[config.mk]
export PLATFORM = ihp-sg13g2
export DESIGN_NAME = instruction_memory_loadable
export DESIGN_NICKNAME = d
export VERILOG_FILES = /design/src/rtl/instruction_memory_loadable.sv
export SDC_FILE = /design/constraint.sdc
export NUM_CORES = 1
export LEC_CHECK = 0
export BUFFER_PORTS_ARGS = -buffer_cell sg13g2_buf_2
export CAP_MARGIN = 20
export CELL_PAD_IN_SITES_DETAIL_PLACEMENT = 1
export CELL_PAD_IN_SITES_GLOBAL_PLACEMENT = 1
export CORE_ASPECT_RATIO = 0.6
export CORE_UTILIZATION = 48
export CTS_CLUSTER_SIZE = 6
export DETAILED_ROUTE_END_ITERATION = 6
export GPL_ROUTABILITY_DRIVEN = 0
export PLACE_DENSITY_LB_ADDON = 0.1
export RECOVER_POWER = 25
export SLEW_MARGIN = 30
export SYNTH_ARGS = -nofsm -noshare
export SYNTH_HDL_FRONTEND = slang
export SYNTH_SLANG_ARGS = --single-unit
[constraint.sdc]
create_clock -name clk0 -period 1.5 [get_ports clk0]
set_clock_uncertainty 0.15 [all_clocks]
set_input_delay 0.15 -clock clk0 [delete_from_list [all_inputs] [get_ports clk0]]
set_output_delay 0.15 -clock clk0 [all_outputs]
set_load 0.005 [all_outputs]
[src/rtl/instruction_memory_loadable.sv]
// instruction_memory_loadable: RiSC-16 instruction memory with a runtime loader and a post-reset clear sweep.
// Ports:
//   clk0, reset (sync, active-low)
//   csb0/addr0 -> dout0/dvalid0 : fetch port, one-cycle registered latency
//   busy                        : high while clearing or loading (core stalls)
//   ld_start/ld_len             : begin a load of ld_len words
//   ld_valid/ld_data/ld_ready   : loader word handshake
//   ld_done/ld_err              : one-cycle completion / illegal-length pulses
module instruction_memory_loadable #(
  parameter int DATA_W = 16,
  parameter int ADDR_W = 6
) (
  input  logic              clk0,
  input  logic              reset,
  input  logic              csb0,
  input  logic [ADDR_W-1:0] addr0,
  output logic [DATA_W-1:0] dout0,
  output logic              dvalid0,
  output logic              busy,
  input  logic              ld_start,
  input  logic [ADDR_W:0]   ld_len,
  input  logic              ld_valid,
  input  logic [DATA_W-1:0] ld_data,
  output logic              ld_ready,
  output logic              ld_done,
  output logic              ld_err
);
  localparam int DEPTH = 2 ** ADDR_W;
  typedef enum logic [1:0] {CLEAR, IDLE, LOAD} state_t;
  state_t            r_state;
  logic [ADDR_W:0]   r_ptr, r_len;
  logic [DATA_W-1:0] r_mem [DEPTH];
  logic [DATA_W-1:0] r_dout;
  logic              r_dvalid, r_done, r_err;
  logic              w_we;
  logic [DATA_W-1:0] w_wdata;
  logic [ADDR_W:0]   w_ptr_inc;
  logic              w_bad_len;
  assign w_ptr_inc = r_ptr + {{ADDR_W{1'b0}}, 1'b1};
  assign w_bad_len = (ld_len == '0) || (ld_len > {1'b1, {ADDR_W{1'b0}}});
  // Writes are gated by reset so the array is never touched while reset is held.
  assign w_we    = reset && ((r_state == CLEAR) || (r_state == LOAD && ld_valid));
  assign w_wdata = (r_state == LOAD) ? ld_data : '0;
  assign busy     = r_state != IDLE;
  assign ld_ready = r_state == LOAD;
  assign dout0    = r_dout;
  assign dvalid0  = r_dvalid;
  assign ld_done  = r_done;
  assign ld_err   = r_err;
  always_ff @(posedge clk0) begin
    if (w_we) r_mem[r_ptr[ADDR_W-1:0]] <= w_wdata;
  end
  always_ff @(posedge clk0) begin
    if (!reset) begin
      r_state  <= CLEAR;
      r_ptr    <= '0;
      r_dout   <= '0;
      r_dvalid <= 1'b0;
      r_done   <= 1'b0;
      r_err    <= 1'b0;
    end else begin
      r_done <= 1'b0;
      r_err  <= 1'b0;
      case (r_state)
        CLEAR: begin
          r_dout   <= '0;
          r_dvalid <= 1'b0;
          r_ptr    <= w_ptr_inc;
          if (r_ptr[ADDR_W-1:0] == {ADDR_W{1'b1}}) begin
            r_state <= IDLE;
            r_ptr   <= '0;
          end
        end
        IDLE: begin
          // A fetch issued alongside ld_start is still serviced.
          if (!csb0) r_dout <= r_mem[addr0];
          r_dvalid <= !csb0;
          if (ld_start) begin
            if (w_bad_len) r_err <= 1'b1;
            else begin
              r_len   <= ld_len;
              r_ptr   <= '0;
              r_state <= LOAD;
            end
          end
        end
        LOAD: begin
          r_dout   <= '0;
          r_dvalid <= 1'b0;
          if (ld_valid) begin
            r_ptr <= w_ptr_inc;
            if (w_ptr_inc == r_len) begin
              r_state <= IDLE;
              r_done  <= 1'b1;
            end
          end
        end
        default: r_state <= CLEAR;
      endcase
    end
  end
endmodule

* Yosys cells after proc, flatten, opt, wreduce, memory -nomap -nowiden *
Memory sizes are Yosys's and may differ from the RTL's.
Cells that the tools add are included.

cells by class
  muxes and demuxes = 19
  bitwise logic cells = 1
  reduce and logical (&&, ||, !) cells = 16
  add/subtract/negate cells = 1
  order comparisons = 1
  equality and inequality tests = 11

operators by type and width
  kind                   number
  $mux W16               2
  $pmux W16 S2           1
  $mux W7                4
  $pmux W7 S3            1
  $mux W2                5
  $ne A2 B2 Y1 const B   4
  $reduce_and A4 Y1      2
  $add A7 B1 Y7 const B  1
  $eq A7 B7 Y1           1
  $gt A7 B7 Y1 const B   1
  $logic_not A7 Y1       1
  $eq A6 B6 Y1 const B   1
  $ne A2 B1 Y1 const B   3
  $pmux W2 S3            1
  $reduce_and A3 Y1      2
  $reduce_and A5 Y1      1
  $mux W1                4
  $reduce_bool A3 Y1     1
  $eq A2 B1 Y1 const B   1
  $eq A2 B2 Y1 const B   1
  $logic_and A1 B1 Y1    2
  $logic_not A2 Y1       1
  $logic_or A1 B1 Y1     2
  $pmux W1 S2            1
  other kinds (5)        5

storage, ports and cells
  memories kept = 1
  flip-flop bits (word level) = 35
  memory bits (writable) = 1024
  input port bits = 34
  output and inout bits = 21

memory list
  name   depth  width  read ports  clocked after Yosys merged registers in  wr ports  RTL line  text
  r_mem  64     16     1           0                                        1         32        logic [DATA_W-1:0] r_mem [DEPTH];

* Longest topological paths before layout *
Gate-level depths: netlist of the first run.

  depth in word-level cells = 6
  mapped depth = 11

* Worst setup path before layout of the first run *
Ideal clock, no wire load.

  kind = reg2reg
  start = register r_ptr[1]
  end = memory r_mem[39][10]
  setup slack = 18 ps
  path buffers = 5
  data arrival time = 1210 ps
  cell stages (with the launch flop) = 11
  clock period less this slack = 1482 ps
  cells stage by stage = dfrbpq_1 buf_16 and3_2 buf_8 nand3_1 or2_1 buf_8 nor2_2 buf_8 buf_16 mux2_1

RTL lines
  what                      RTL line  text
  start: declaration        31        logic [ADDR_W:0] r_ptr, r_len;
  start signal: assignment  68        r_ptr <= w_ptr_inc;
  start signal: assignment  91        r_ptr <= w_ptr_inc;
  end: declaration          32

No word-level cell before the write port.

* Final worst setup path of the first run *
  start = register r_state[1]
  end = register r_dout[11], in the netlist dout0[11]

between the ends
  longest elaborated chain between the ends = 4

RTL lines
  what                                                     RTL line  text
  start: declaration                                       30        state_t r_state;
  start signal: assignment                                 55        r_state <= CLEAR;
  start signal: assignment                                 70        r_state <= IDLE;
  start signal: assignment                                 83        r_state <= LOAD;
  $eq A2 B2 Y1 / $logic_not A2 Y1 (equally long branches)  64        case (r_state)
  $reduce_or A2 Y1 (no line)                               --
  $reduce_bool A2 Y1 (no line)                             --
  $reduce_and A2 Y1 (no line)                              --
  end signal: assignment                                   76        if (!csb0) r_dout <= r_mem[addr0];
  end: declaration                                         33        logic [DATA_W-1:0] r_dout;

Several ways; a longest one is shown, not always the timed one.
A chain may end at the register's enable or synchronous reset.

==> impl_summary.log, run 1 <==
[metrics] timing endpoint of the critical path: dout0[11]
[metrics] number of unique standard cell types used by synthesis: 40
[metrics] clock power share: 0.452
[metrics] clock slew at reported path FFs: 0.02 ns
[metrics] routed length on Metal2: 118 mm
[metrics] number of global-route vias before repair: 41500
[metrics] net switching power: 11.7 mW
[metrics] wire length of the first global-routing pass: 361 mm
[metrics] cell area power density: 611 mW/mm²
[metrics] Clock Tree Root: sg13g2_buf_16
[metrics] Overflow after GRT: 0
[metrics] Antenna Nets Post-Route: 0
[metrics] total core area: 0.191 mm²
[metrics] number of buffers added on ports: 54
[metrics] Top Ports: 55
[metrics] actual transition at the worst max-transition pin: 0.447 ns
[metrics] all-layer global routing usage: 0.143
[metrics] Cell Int Power: 63.0 mW
[metrics] Register-to-Register Setup Slack: -0.15 ns
[metrics] Combinational Power Share: 0.036
[metrics] number of flip-flops and latches in the synthesized netlist: 1059
[metrics] number of hold violations in the final report: 0
[metrics] fmax: 608 MHz
[metrics] via count: 38400
[metrics] crit path max fanout: 4
[metrics] Post-Route Hold Slack: 0.123 ns
[metrics] sort of element at the end of the critical path: flop
[metrics] layout overhead on the synthesized area: 31.7%
[metrics] Metal3 WL post-DR: 132 mm
[metrics] leakage component of the power: 4730 nW
[metrics] sw frac: 0.156
[metrics] max_cap viols: 0
[metrics] predominant post-synthesis flop cell: sg13g2_dfrbpq_1
[metrics] capture instance of the worst register-to-register path: dout0[11]
[metrics] number of buffers inserted during clock tree synthesis: 226
[metrics] average size of a mapped cell: 21.1 µm²
[metrics] Metal4 wire length: 5.72 mm
[metrics] final antenna diode count: 0
[metrics] Residual DRC: 0
[metrics] cell count after synthesis: 4393
[metrics] TritonCTS clock tree: built
[metrics] logic depth of the worst register-to-register path: 8
[metrics] Slew Limit Headroom: 0.822
[metrics] drt total wl: 256 mm
[metrics] result of the run: complete, but fails checks
[metrics] Final WS setup: -0.145 ns
[metrics] Final nets: 6383
[metrics] maximum number of pins on one net before global-route repair: 17
[metrics] Clock Latency Late Sink: 0.44 ns
[metrics] largest buffer count on any clock path: 4
[metrics] antenna violations before repair: 0
[metrics] Critical Path Start Type: flop
[metrics] wire length per cell: 40.3 µm
[metrics] proportion of power drawn by flip-flops and latches: 0.513
[metrics] mean number of vias per cell: 6.03
[metrics] number of well taps: 0
[metrics] portion of synthesized cell area occupied by the leading cell type: 0.559
[metrics] worst supply voltage drop on vdd: 0.0167 V
[metrics] unrepaired setup endpoints after global routing: yes
[metrics] final number of max-transition violations: 0
[metrics] share of cells above drive strength 1: 0.199
[metrics] CP Data Required Time: 1.64 ns
[metrics] initial core utilization: 0.486
[metrics] Post-Synthesis Cell Area: 0.0928 mm²
[metrics] Hold Path Class: input port to flop
[metrics] clk sinks: 1059
[metrics] Placed Cells: 6032
[metrics] number of max-fanout violations in the final report: 1
[metrics] Initial DRT Pass Iterations: 5
[metrics] H-tree Lvls: 5
[metrics] kind of critical path: flop to flop
[metrics] r2r startpoint: r_state[1]
[metrics] site row count: 89
[metrics] die width: 603 µm
[metrics] CP Data Arrival Time: 1.78 ns
[metrics] cells taking the most area after synthesis: sg13g2_dfrbpq_1 56%, sg13g2_mux4_1 10%, sg13g2_o21ai_1 9.1%, sg13g2_nand2_1 7.1%, sg13g2_mux2_1 4.9%
[metrics] violated checks: fanout limit, setup timing
[metrics] height of the die: 376 µm
[metrics] die area: 0.226 mm²
[metrics] critical path launch point: r_state[1]
[metrics] minimum clock period after layout: 1.65 ns
[metrics] endpoints failing setup: 412
[metrics] Synth Warn #: 1
[metrics] post-route clock period utilization: 1.10
[metrics] post-synthesis sequential area ratio: 0.559
[metrics] HPWL after DPL: 197 mm
[metrics] Starting DRT DRC Count: 1933
[metrics] library cell occupying the most area in the post-synthesis netlist: sg13g2_dfrbpq_1
[metrics] Layout Cells excl Fill: 6363
[stage by stage]
| stage | setup WS [ns] | power (mW) | TNS [ns] | utilization | instance area [µm²] |
|---|---|---|---|---|---|
| after CTS | -0.105 | 74.5 | -6.76 | 0.637 | 121000 |
| after global placement | -0.530 | 41.0 | -47.24 | 0.566 | 108000 |
| after detailed placement | -0.532 | 41.1 | -65.92 | 0.566 | 108000 |
| after floorplan | 0.0180 | 40.2 | 0 | - | 100000 |
| after global routing | -0.203 | 75.9 | -100.80 | 0.640 | 122000 |
| final | -0.145 | 74.7 | -13.16 | 0.640 | 122000 |
[cell type report]
| type | instances | area, µm² |
|---|---|---|
| tie | 1059 | 7690 |
| sequential | 1059 | 51900 |
| fill | 10800 | 68600 |
| multi-input combinational | 2814 | 33700 |
| timing repair buffer | 1172 | 17800 |
| inverter | 17 | 102 |
| clock buffer | 242 | 11000 |
[cell usage after synthesis, types with 50 or more instances]
cell / number
sg13g2_buf_1: 55
sg13g2_buf_2: 138
sg13g2_buf_4: 225
sg13g2_buf_8: 65
sg13g2_dfrbpq_1: 1059
sg13g2_mux2_1: 250
sg13g2_mux4_1: 243
sg13g2_nand2_1: 905
sg13g2_nand2_2: 58
sg13g2_nor2_1: 84
sg13g2_nor3_1: 50
sg13g2_o21ai_1: 932
[power groups by stage]
stage               registers [mW]  clock network, mW  logic [mW]
floorplan                     38.6                  0        1.63
global placement              38.6                  0        2.44
detailed placement            38.6                  0        2.46
CTS                           38.3               33.7        2.54
global route                  38.3               34.8        2.79
finish                        38.3               33.7        2.66
[cell usage in the layout (no fill, tap or decap), types with 17 or more instances in the layout]
cell type,instances
sg13g2_nor2b_1,17
sg13g2_buf_1,259
sg13g2_buf_8,286
sg13g2_buf_16,293
sg13g2_tiehi,1059
sg13g2_nand2_2,96
sg13g2_o21ai_1,932
sg13g2_dfrbpq_1,1054
sg13g2_buf_2,282
sg13g2_mux4_1,243
sg13g2_nor3_1,48
sg13g2_dlygate4sd3_1,33
sg13g2_a21oi_1,37
sg13g2_nor2_1,80
sg13g2_and2_1,37
sg13g2_nand2b_1,34
sg13g2_nand2_1,867
sg13g2_nand3_1,46
sg13g2_buf_4,261
sg13g2_mux2_1,250
[layer usage]
layer   vias to the layer above  track usage  share of wire
Metal4                       34      0.00359          0.022
Metal3                      669        0.272           0.52
Metal5                        -     0.000924         0.0027
Metal1                    19300            -              -
Metal2                    18400        0.295           0.46
[worst min-delay path by stage]
stage	startpoint	end	slack, ns	depth (start not counted)
floorplan	ld_start	ld_err	0.1	2
global placement	r_mem[9][7]	r_mem[9][7]	0.12	2
detailed placement	r_mem[46][4]	r_mem[46][4]	0.13	2
CTS	addr0[5]	dout0[2]	0.01	5
global route	ld_len[0]	r_len[0]	0.003	3
finish	addr0[5]	dout0[2]	0.12	5
[worst max-delay path, cell delays in order (launching register included)]
cell and delay, ns:
sg13g2_dfrbpq_2 0.19, sg13g2_nand3b_1 0.15, sg13g2_buf_4 0.13, sg13g2_or2_2 0.23
sg13g2_buf_8 0.12, sg13g2_nor2_2 0.10, sg13g2_buf_1 0.10, sg13g2_o21ai_1 0.17
sg13g2_o21ai_1 0.14
[flip-flops by register name, indices dropped and copies added, names as in the netlist]
name / count
ld_done: 1
r_mem: 1024
r_len: 7
ld_err: 1
dvalid0: 1
r_ptr: 7
dout0: 16
r_state: 2
[cell families after synthesis]
kind of cell           count (synthesis)  share of synthesized area
XOR/XNOR                               5                   0.000782
AND/OR/NAND/NOR                     1319                      0.113
buffers and inverters                519                     0.0799
flip-flops                          1059                      0.559
multiplexers                         493                      0.149
other                                  1                  0.0000782
AO/OA/AOI/OAI                        997                     0.0983
[timing repair]
item / 4_1_cts / 5_1_grt
setup buffers: 39 / 23
endpoints found under the hold margin: 461 / 3
hold buffers: 30 / 3
endpoints found under the setup margin: 906 / 1023
gates resized for setup: 226 / 68
pin swaps: 47 / 33
No activity file was read; power rests on OpenSTA's default activity.
==> run 2, diff against run 1 <==
--- a/config.mk
+++ b/config.mk
@@ -9,7 +9,7 @@
 export CAP_MARGIN = 20
 export CELL_PAD_IN_SITES_DETAIL_PLACEMENT = 1
 export CELL_PAD_IN_SITES_GLOBAL_PLACEMENT = 1
-export CORE_ASPECT_RATIO = 0.6
+export CORE_ASPECT_RATIO = 0.9
 export CORE_UTILIZATION = 48
 export CTS_CLUSTER_SIZE = 6
 export DETAILED_ROUTE_END_ITERATION = 6
==> run 2 against run 1 <==
  * The run still ends with fanout limit, setup timing unresolved
  * Global-route usage fell by 0.36 points
  * Critical path type unchanged
  * Non-clock buffer count rose by 44
  * Hold slack improved by 0.0067 ns
  * Die area fell by 0.43%
  * Sequential power barely moved
  * Combinational power barely moved
==> impl_summary.log, run 2 (synthesized netlist as in run 1, its figures left out) <==
[metrics] result of the run: complete, but fails checks (unchanged)
[metrics] violated checks: fanout limit, setup timing (unchanged)
[metrics] share of cells above drive strength 1: 0.219 (was 0.199)
[metrics] kind of critical path: flop to flop (unchanged)
[metrics] crit path max fanout: 8 (was 4)
[metrics] Top Ports: 55 (unchanged)
[metrics] largest buffer count on any clock path: 4 (unchanged)
[metrics] wire length per cell: 40.2 µm (was 40.3 µm)
[metrics] H-tree Lvls: 5 (unchanged)
[metrics] antenna violations before repair: 4 (was 0)
[metrics] Slew Limit Headroom: 0.841 (was 0.822)
[metrics] wire length of the first global-routing pass: 351 mm (was 361 mm)
[metrics] final core utilization: 0.661 (was 0.640)
[metrics] Overflow after GRT: 0 (unchanged)
[metrics] Antenna Nets Post-Route: 0 (unchanged)
[metrics] Initial DRT Pass Iterations: 6 (was 5)
[metrics] number of buffers added on ports: 54 (unchanged)
[metrics] most common cell after layout, fill and taps aside: sg13g2_tiehi (unchanged)
[metrics] unrepaired setup endpoints after global routing: yes (unchanged)
[metrics] max_cap viols: 0 (unchanged)
[metrics] height of the die: 452 µm (was 376 µm)
[metrics] Residual DRC: 0 (unchanged)
[metrics] TritonCTS clock tree: built (unchanged)
[metrics] total core area: 0.191 mm² (about the same)
[metrics] die width: 499 µm (was 603 µm)
[metrics] post-route clock period utilization: 1.15 (was 1.10)
[metrics] actual transition at the worst max-transition pin: 0.398 ns (was 0.447 ns)
[metrics] number of global-route vias before repair: 41100 (was 41500)
[metrics] via count: 39700 (was 38400)
[metrics] number of well taps: 0 (unchanged)
[metrics] final number of max-transition violations: 0 (unchanged)
[metrics] number of hold violations in the final report: 0 (unchanged)
[metrics] endpoints failing setup: 909 (was 412)
[metrics] sort of element at the end of the critical path: flop (unchanged)
[metrics] post-placement setup slack: -0.742 ns (was -0.532 ns)
[metrics] Starting DRT DRC Count: 2663 (was 1933)
[metrics] die area: 0.225 mm² (was 0.226 mm²)
[metrics] maximum number of pins on one net before global-route repair: 17 (unchanged)
[metrics] layout overhead on the synthesized area: 35.9% (was 31.7%)
[metrics] minimum clock period after layout: 1.73 ns (was 1.65 ns)
[metrics] number of filler instances in the final layout: 10600 (was 10800)
[metrics] leakage component of the power: 4550 nW (was 4730 nW)
[metrics] fmax: 579 MHz (was 608 MHz)
[metrics] Critical Path Start Type: flop (unchanged)
[metrics] Layout Cells excl Fill: 6407 (was 6363)
[metrics] Hold Path Class: flop to flop (was input port to flop)
[metrics] Clock Tree Root: sg13g2_buf_16 (unchanged)
[metrics] HPWL after DPL: 190 mm (was 197 mm)
[metrics] site row count: 109 (was 89)
[metrics] Placed Cells: 6034 (was 6032)
[metrics] Clock Latency Late Sink: 0.43 ns (was 0.44 ns)
[metrics] Final WS setup: -0.227 ns (was -0.145 ns)
[metrics] mean number of vias per cell: 6.19 (was 6.03)
[metrics] all-layer global routing usage: 0.139 (was 0.143)
[metrics] initial core utilization: 0.486 (about the same)
[metrics] worst supply voltage drop on vdd: 0.0115 V (was 0.0167 V)
[metrics] most frequent cells in the layout: 1059 x sg13g2_tiehi, 1049 x sg13g2_dfrbpq_1, 932 x sg13g2_o21ai_1 (was 1059 x sg13g2_tiehi, 1054 x sg13g2_dfrbpq_1, 932 x sg13g2_o21ai_1)
[metrics] cell area power density: 591 mW/mm² (was 611 mW/mm²)
[metrics] number of buffers inserted during clock tree synthesis: 226 (unchanged)
[metrics] clock slew at reported path FFs: 0.02 ns (about the same)
[metrics] final antenna diode count: 0 (unchanged)
[metrics] CP Data Required Time: 1.65 ns (was 1.64 ns)
[metrics] max reg flops: 1024 (unchanged)
[metrics] Power Total: 74.6 mW (was 74.7 mW)
[metrics] CP Data Arrival Time: 1.88 ns (was 1.78 ns)
[metrics] number of max-fanout violations in the final report: 1 (unchanged)
[metrics] drt total wl: 258 mm (was 256 mm)
[metrics] clk sinks: 1059 (unchanged)
[metrics] Final nets: 6427 (was 6383)
-- run 2: report_power, final --
| part | switching [mW] | internal (mW) |
|---|---|---|
| Sequential | 0.00854 | 38.3 |
| Combinational | 1.28 | 1.35 |
| Clock | 10.3 | 23.4 |
-- run 2: area by class of cell --
class | instances | area (µm²) | share of cell area
flip-flops and latches | 1059 | 51900 | 0.411
multi-input cells | 2814 | 34300 | 0.272
repair buffers | 1216 | 21300 | 0.169
clock buffers | 242 | 11000 | 0.0868
tie cells | 1059 | 7690 | 0.0609
inverters | 17 | 105 | 0.000834
-- run 2: worst max-delay path, stage by stage, from the launching register on --
cell	delay, ns
sg13g2_dfrbpq_1	0.27
sg13g2_nand2b_1	0.25
sg13g2_nor2_1	0.16
sg13g2_buf_4	0.19
sg13g2_nand3_1	0.17
sg13g2_buf_8	0.16
sg13g2_buf_1	0.09
sg13g2_buf_1	0.08
sg13g2_nand2_2	0.03
sg13g2_o21ai_1	0.04
-- run 2: repair_timing --
item,in CTS,in global routing
setup endpoints to repair,891,987
hold buffers,31,0
setup buffers,37,82
endpoints found under the hold margin,303,0
pin swaps,25,122
gates resized for setup,141,616
-- run 2: final timing paths --
path | startpoint | depth (start not counted) | slack [ns] | end
max | r_ptr[3] | 9 | -0.23 | r_mem[8][2]
min | r_mem[58][7] | 2 | 0.13 | r_mem[58][7]
max reg2reg | r_ptr[3] | 9 | -0.23 | r_mem[8][2]
min reg2reg | r_mem[58][7] | 2 | 0.13 | r_mem[58][7]
-- run 2: metrics by stage --
| step | TNS, ns | instance area, µm² | hold slack [ns] |
|---|---|---|---|
| 6_report | -66.23 | 126000 | 0.129 |
| 5_1_grt | -125.36 | 126000 | 0.0317 |
| 4_1_cts | -1.10 | 120000 | 0.0228 |
| 3_5_place_dp | -52.58 | 107000 | 0.125 |
| 3_3_place_gp | -37.69 | 107000 | 0.121 |
| 2_1_floorplan | 0 | 100000 | 0.0962 |
-- run 2: metal layers --
layer | up-vias | wire [µm] | GRT usage
Metal1 | 19400 | - | -
Metal4 | 20 | 11100 | 0.00824
Metal2 | 19100 | 132000 | 0.328
Metal5 | - | 97 | 0.0000299
Metal3 | 1158 | 114000 | 0.230
==> run 3, diff against run 2 <==
--- a/config.mk
+++ b/config.mk
@@ -10,7 +10,7 @@
 export CELL_PAD_IN_SITES_DETAIL_PLACEMENT = 1
 export CELL_PAD_IN_SITES_GLOBAL_PLACEMENT = 1
 export CORE_ASPECT_RATIO = 0.9
-export CORE_UTILIZATION = 48
+export CORE_UTILIZATION = 57
 export CTS_CLUSTER_SIZE = 6
 export DETAILED_ROUTE_END_ITERATION = 6
 export GPL_ROUTABILITY_DRIVEN = 0
==> constraint.sdc (replaced) <==
create_clock -name clk0 -period 2.2 [get_ports clk0]
set_clock_uncertainty 0.15 [all_clocks]
set_input_delay 0.22 -clock clk0 [delete_from_list [all_inputs] [get_ports clk0]]
set_output_delay 0.22 -clock clk0 [all_outputs]
set_load 0.005 [all_outputs]
==> run 3 against run 2 <==
  * Global-route usage up 2.1 points
  * Die area is 15% lower
  * First-iteration DRC count up 3.8%
  * Wire length down 5.4%
  * The flow finishes with violations (fanout limit)
  * Sequential power shrank 32%
  * Total power shrank 32%
  * Non-clock buffer count shrank 366
  * Clock power is 32% lower
  * Critical endpoint is now r_mem[8][8]
  * Core utilization up 3.5 points
  * Setup slack gained 0.24 ns
==> impl_summary.log, run 3 (synthesized netlist as in run 1, its figures left out) <==
[metrics] result of the run: complete, but fails checks (unchanged)
[metrics] violated checks: fanout limit (was fanout limit, setup timing)
[metrics] number of buffers added on ports: 54 (unchanged)
[metrics] clk sinks: 1059 (unchanged)
[metrics] cell repeated most along the worst path: sg13g2_buf_1 (unchanged)
[metrics] number of filler instances in the final layout: 9100 (was 10600)
[metrics] chain of cells forming the critical path: dlygate4sd3_1, buf_1, inv_1, nor3_1, buf_8, buf_8, buf_1, nand3_1, buf_1, buf_1, o21ai_1 (was nand2b_1, nor2_1, buf_4, nand3_1, buf_8, buf_1, buf_1, nand2_2, o21ai_1)
[metrics] kind of critical path: input port to flop (was flop to flop)
[metrics] largest delay contributor family on the critical path: buffers and inverters (was simple AND/OR/NAND/NOR gates)
[metrics] height of the die: 418 µm (was 452 µm)
[metrics] die area: 0.192 mm² (was 0.225 mm²)
[metrics] HPWL after DPL: 180 mm (was 190 mm)
[metrics] die width: 460 µm (was 499 µm)
[metrics] Overflow after GRT: 0 (unchanged)
[metrics] all-layer global routing usage: 0.160 (was 0.139)
[metrics] crit path max fanout: 8 (unchanged)
[metrics] clock slew at reported path FFs: 0.03 ns (was 0.02 ns)
[metrics] Post-DP Area: 0.101 mm² (was 0.107 mm²)
[metrics] Starting DRT DRC Count: 2765 (was 2663)
[metrics] Hold Path Class: input port to flop (was flop to flop)
[metrics] minimum clock period after layout: 2.19 ns
[metrics] number of max-fanout violations in the final report: 1 (unchanged)
[metrics] largest buffer count on any clock path: 4 (unchanged)
[metrics] number of post-CTS setup repair buffers: 0 (was 37)
[metrics] layout overhead on the synthesized area: 20.4% (was 35.9%)
[metrics] Clock Latency Late Sink: 0.43 ns (about the same)
[metrics] stage delay of the slowest cell on the critical path: 0.34 ns (was 0.27 ns)
[metrics] Metal4 capacity usage during global routing: 0.0116 (was 0.00824)
[metrics] Crit-path slowest cell: sg13g2_dlygate4sd3_1 (was sg13g2_dfrbpq_1)
[metrics] number of global-route vias before repair: 40500 (was 41100)
[metrics] site row count: 100 (was 109)
[metrics] total core area: 0.161 mm² (was 0.191 mm²)
[metrics] final antenna diode count: 0 (unchanged)
[metrics] H-tree Lvls: 5 (unchanged)
[metrics] Critical Path Start Type: input port (was flop)
[metrics] number of buffers inserted during clock tree synthesis: 226 (unchanged)
[metrics] Metal2 Track Usage GR: 0.378 (was 0.328)
[metrics] Power Total: 50.5 mW (was 74.6 mW)
[metrics] share of cells above drive strength 1: 0.0877 (was 0.219)
[metrics] max reg flops: 1024 (unchanged)
[metrics] Post-Route Hold Slack: 0.117 ns (was 0.129 ns)
[metrics] Residual DRC: 0 (unchanged)
[metrics] Metal3 routing resource usage after global routing: 0.260 (was 0.230)
[metrics] TritonCTS clock tree: built (unchanged)
[metrics] initial core utilization: 0.578 (was 0.486)
[metrics] cell area power density: 452 mW/mm² (was 591 mW/mm²)
[metrics] gr busiest metal: Metal2 (unchanged)
[metrics] CP Data Required Time: 2.33 ns (was 1.65 ns)
[metrics] maximum number of pins on one net before global-route repair: 17 (unchanged)
[metrics] final number of max-transition violations: 0 (unchanged)
[metrics] Clock Tree Root: sg13g2_buf_16 (unchanged)
[metrics] finished layout cell area: 0.112 mm² (was 0.126 mm²)
[metrics] Antenna Nets Post-Route: 0 (unchanged)
[metrics] Final nets: 6061 (was 6427)
[metrics] Slew Limit Headroom: 0.756 (was 0.841)
[metrics] most frequent cells in the layout: 1059 x sg13g2_dfrbpq_1, 1059 x sg13g2_tiehi, 932 x sg13g2_o21ai_1 (was 1059 x sg13g2_tiehi, 1049 x sg13g2_dfrbpq_1, 932 x sg13g2_o21ai_1)
[metrics] sort of element at the end of the critical path: flop (unchanged)
[metrics] post-route clock period utilization: 0.995
[metrics] antenna violations before repair: 1 (was 4)
[metrics] actual transition at the worst max-transition pin: 0.612 ns (was 0.398 ns)
[metrics] via count: 39000 (was 39700)
[metrics] worst supply voltage drop on vdd: 0.0109 V (was 0.0115 V)
[metrics] drt total wl: 244 mm (was 258 mm)
[metrics] leakage component of the power: 3220 nW (was 4550 nW)
[metrics] number of buffer and inverter stages on the critical path: 8 (was 4)
[metrics] wire length per cell: 40.3 µm (was 40.2 µm)
[metrics] max_cap viols: 0 (unchanged)
[metrics] Initial DRT Pass Iterations: 5 (was 6)
[metrics] unrepaired setup endpoints after global routing: no (was yes)
[metrics] accumulated negative setup slack: 0 ns (was -66.23 ns)
[metrics] number of hold violations in the final report: 0 (unchanged)
[metrics] mean number of vias per cell: 6.46 (was 6.19)
[metrics] endpoints failing setup: 0 (was 909)
[metrics] number of well taps: 0 (unchanged)
[metrics] Top Ports: 55 (unchanged)
[metrics] CP Data Arrival Time: 2.32 ns (was 1.88 ns)
[metrics] fmax: 457 MHz
[metrics] wire length of the first global-routing pass: 349 mm (was 351 mm)
-- run 3: final cells by class --
| type | instances | area [µm²] | share of cell area |
|---|---|---|---|
| Tie cell | 1059 | 7690 | 0.0688 |
| Inverter | 17 | 99.8 | 0.000893 |
| Sequential cell | 1059 | 51900 | 0.464 |
| Clock buffer | 242 | 11000 | 0.0981 |
| Multi-Input combinational cell | 2814 | 33500 | 0.300 |
| Timing Repair Buffer | 850 | 7630 | 0.0683 |
-- run 3: per-stage QoR --
step,std cells,util,setup slack (ns)
finish,6041,0.696,0.0111
floorplan,5451,-,0.718
CTS,6041,0.698,0.0799
global route,6041,0.696,0.00609
global placement,5770,0.627,0.0965
detailed placement,5772,0.627,-0.100
-- run 3: metal layers --
layer,wire [µm],share of wire
Metal2,122000,0.50
Metal3,108000,0.44
Metal4,13400,0.055
Metal5,324,0.0013
-- run 3: tightest hold or removal path, delay by kind of cell --
kind / cells / cell delay [ns]
buffers and inverters: 2 / 0.26
AND/OR/NAND/NOR: 2 / 0.15
-- run 3: repair_timing --
action                     CTS  global route
gates resized for setup      0             2
setup endpoints to repair    0            27
hold buffers                27             0
hold endpoints to repair    62             0
-- run 3: power breakdown --
| group | switching, mW | internal (mW) | total (mW) |
|---|---|---|---|
| logic | 0.830 | 0.714 | 1.54 |
| clock network | 6.96 | 15.9 | 22.9 |
| registers | 0.00589 | 26.1 | 26.1 |
-- run 3: worst paths after layout --
kind / from / end / slack (ns) / depth (start not counted)
setup reg to reg: r_state[1] / r_mem[22][11] / 0.09 / 8
hold / removal: addr0[4] / dout0[4] / 0.12 / 4
hold reg to reg: r_mem[44][14] / r_mem[44][14] / 0.13 / 2
setup / recovery: reset / r_mem[8][8] / 0.01 / 11
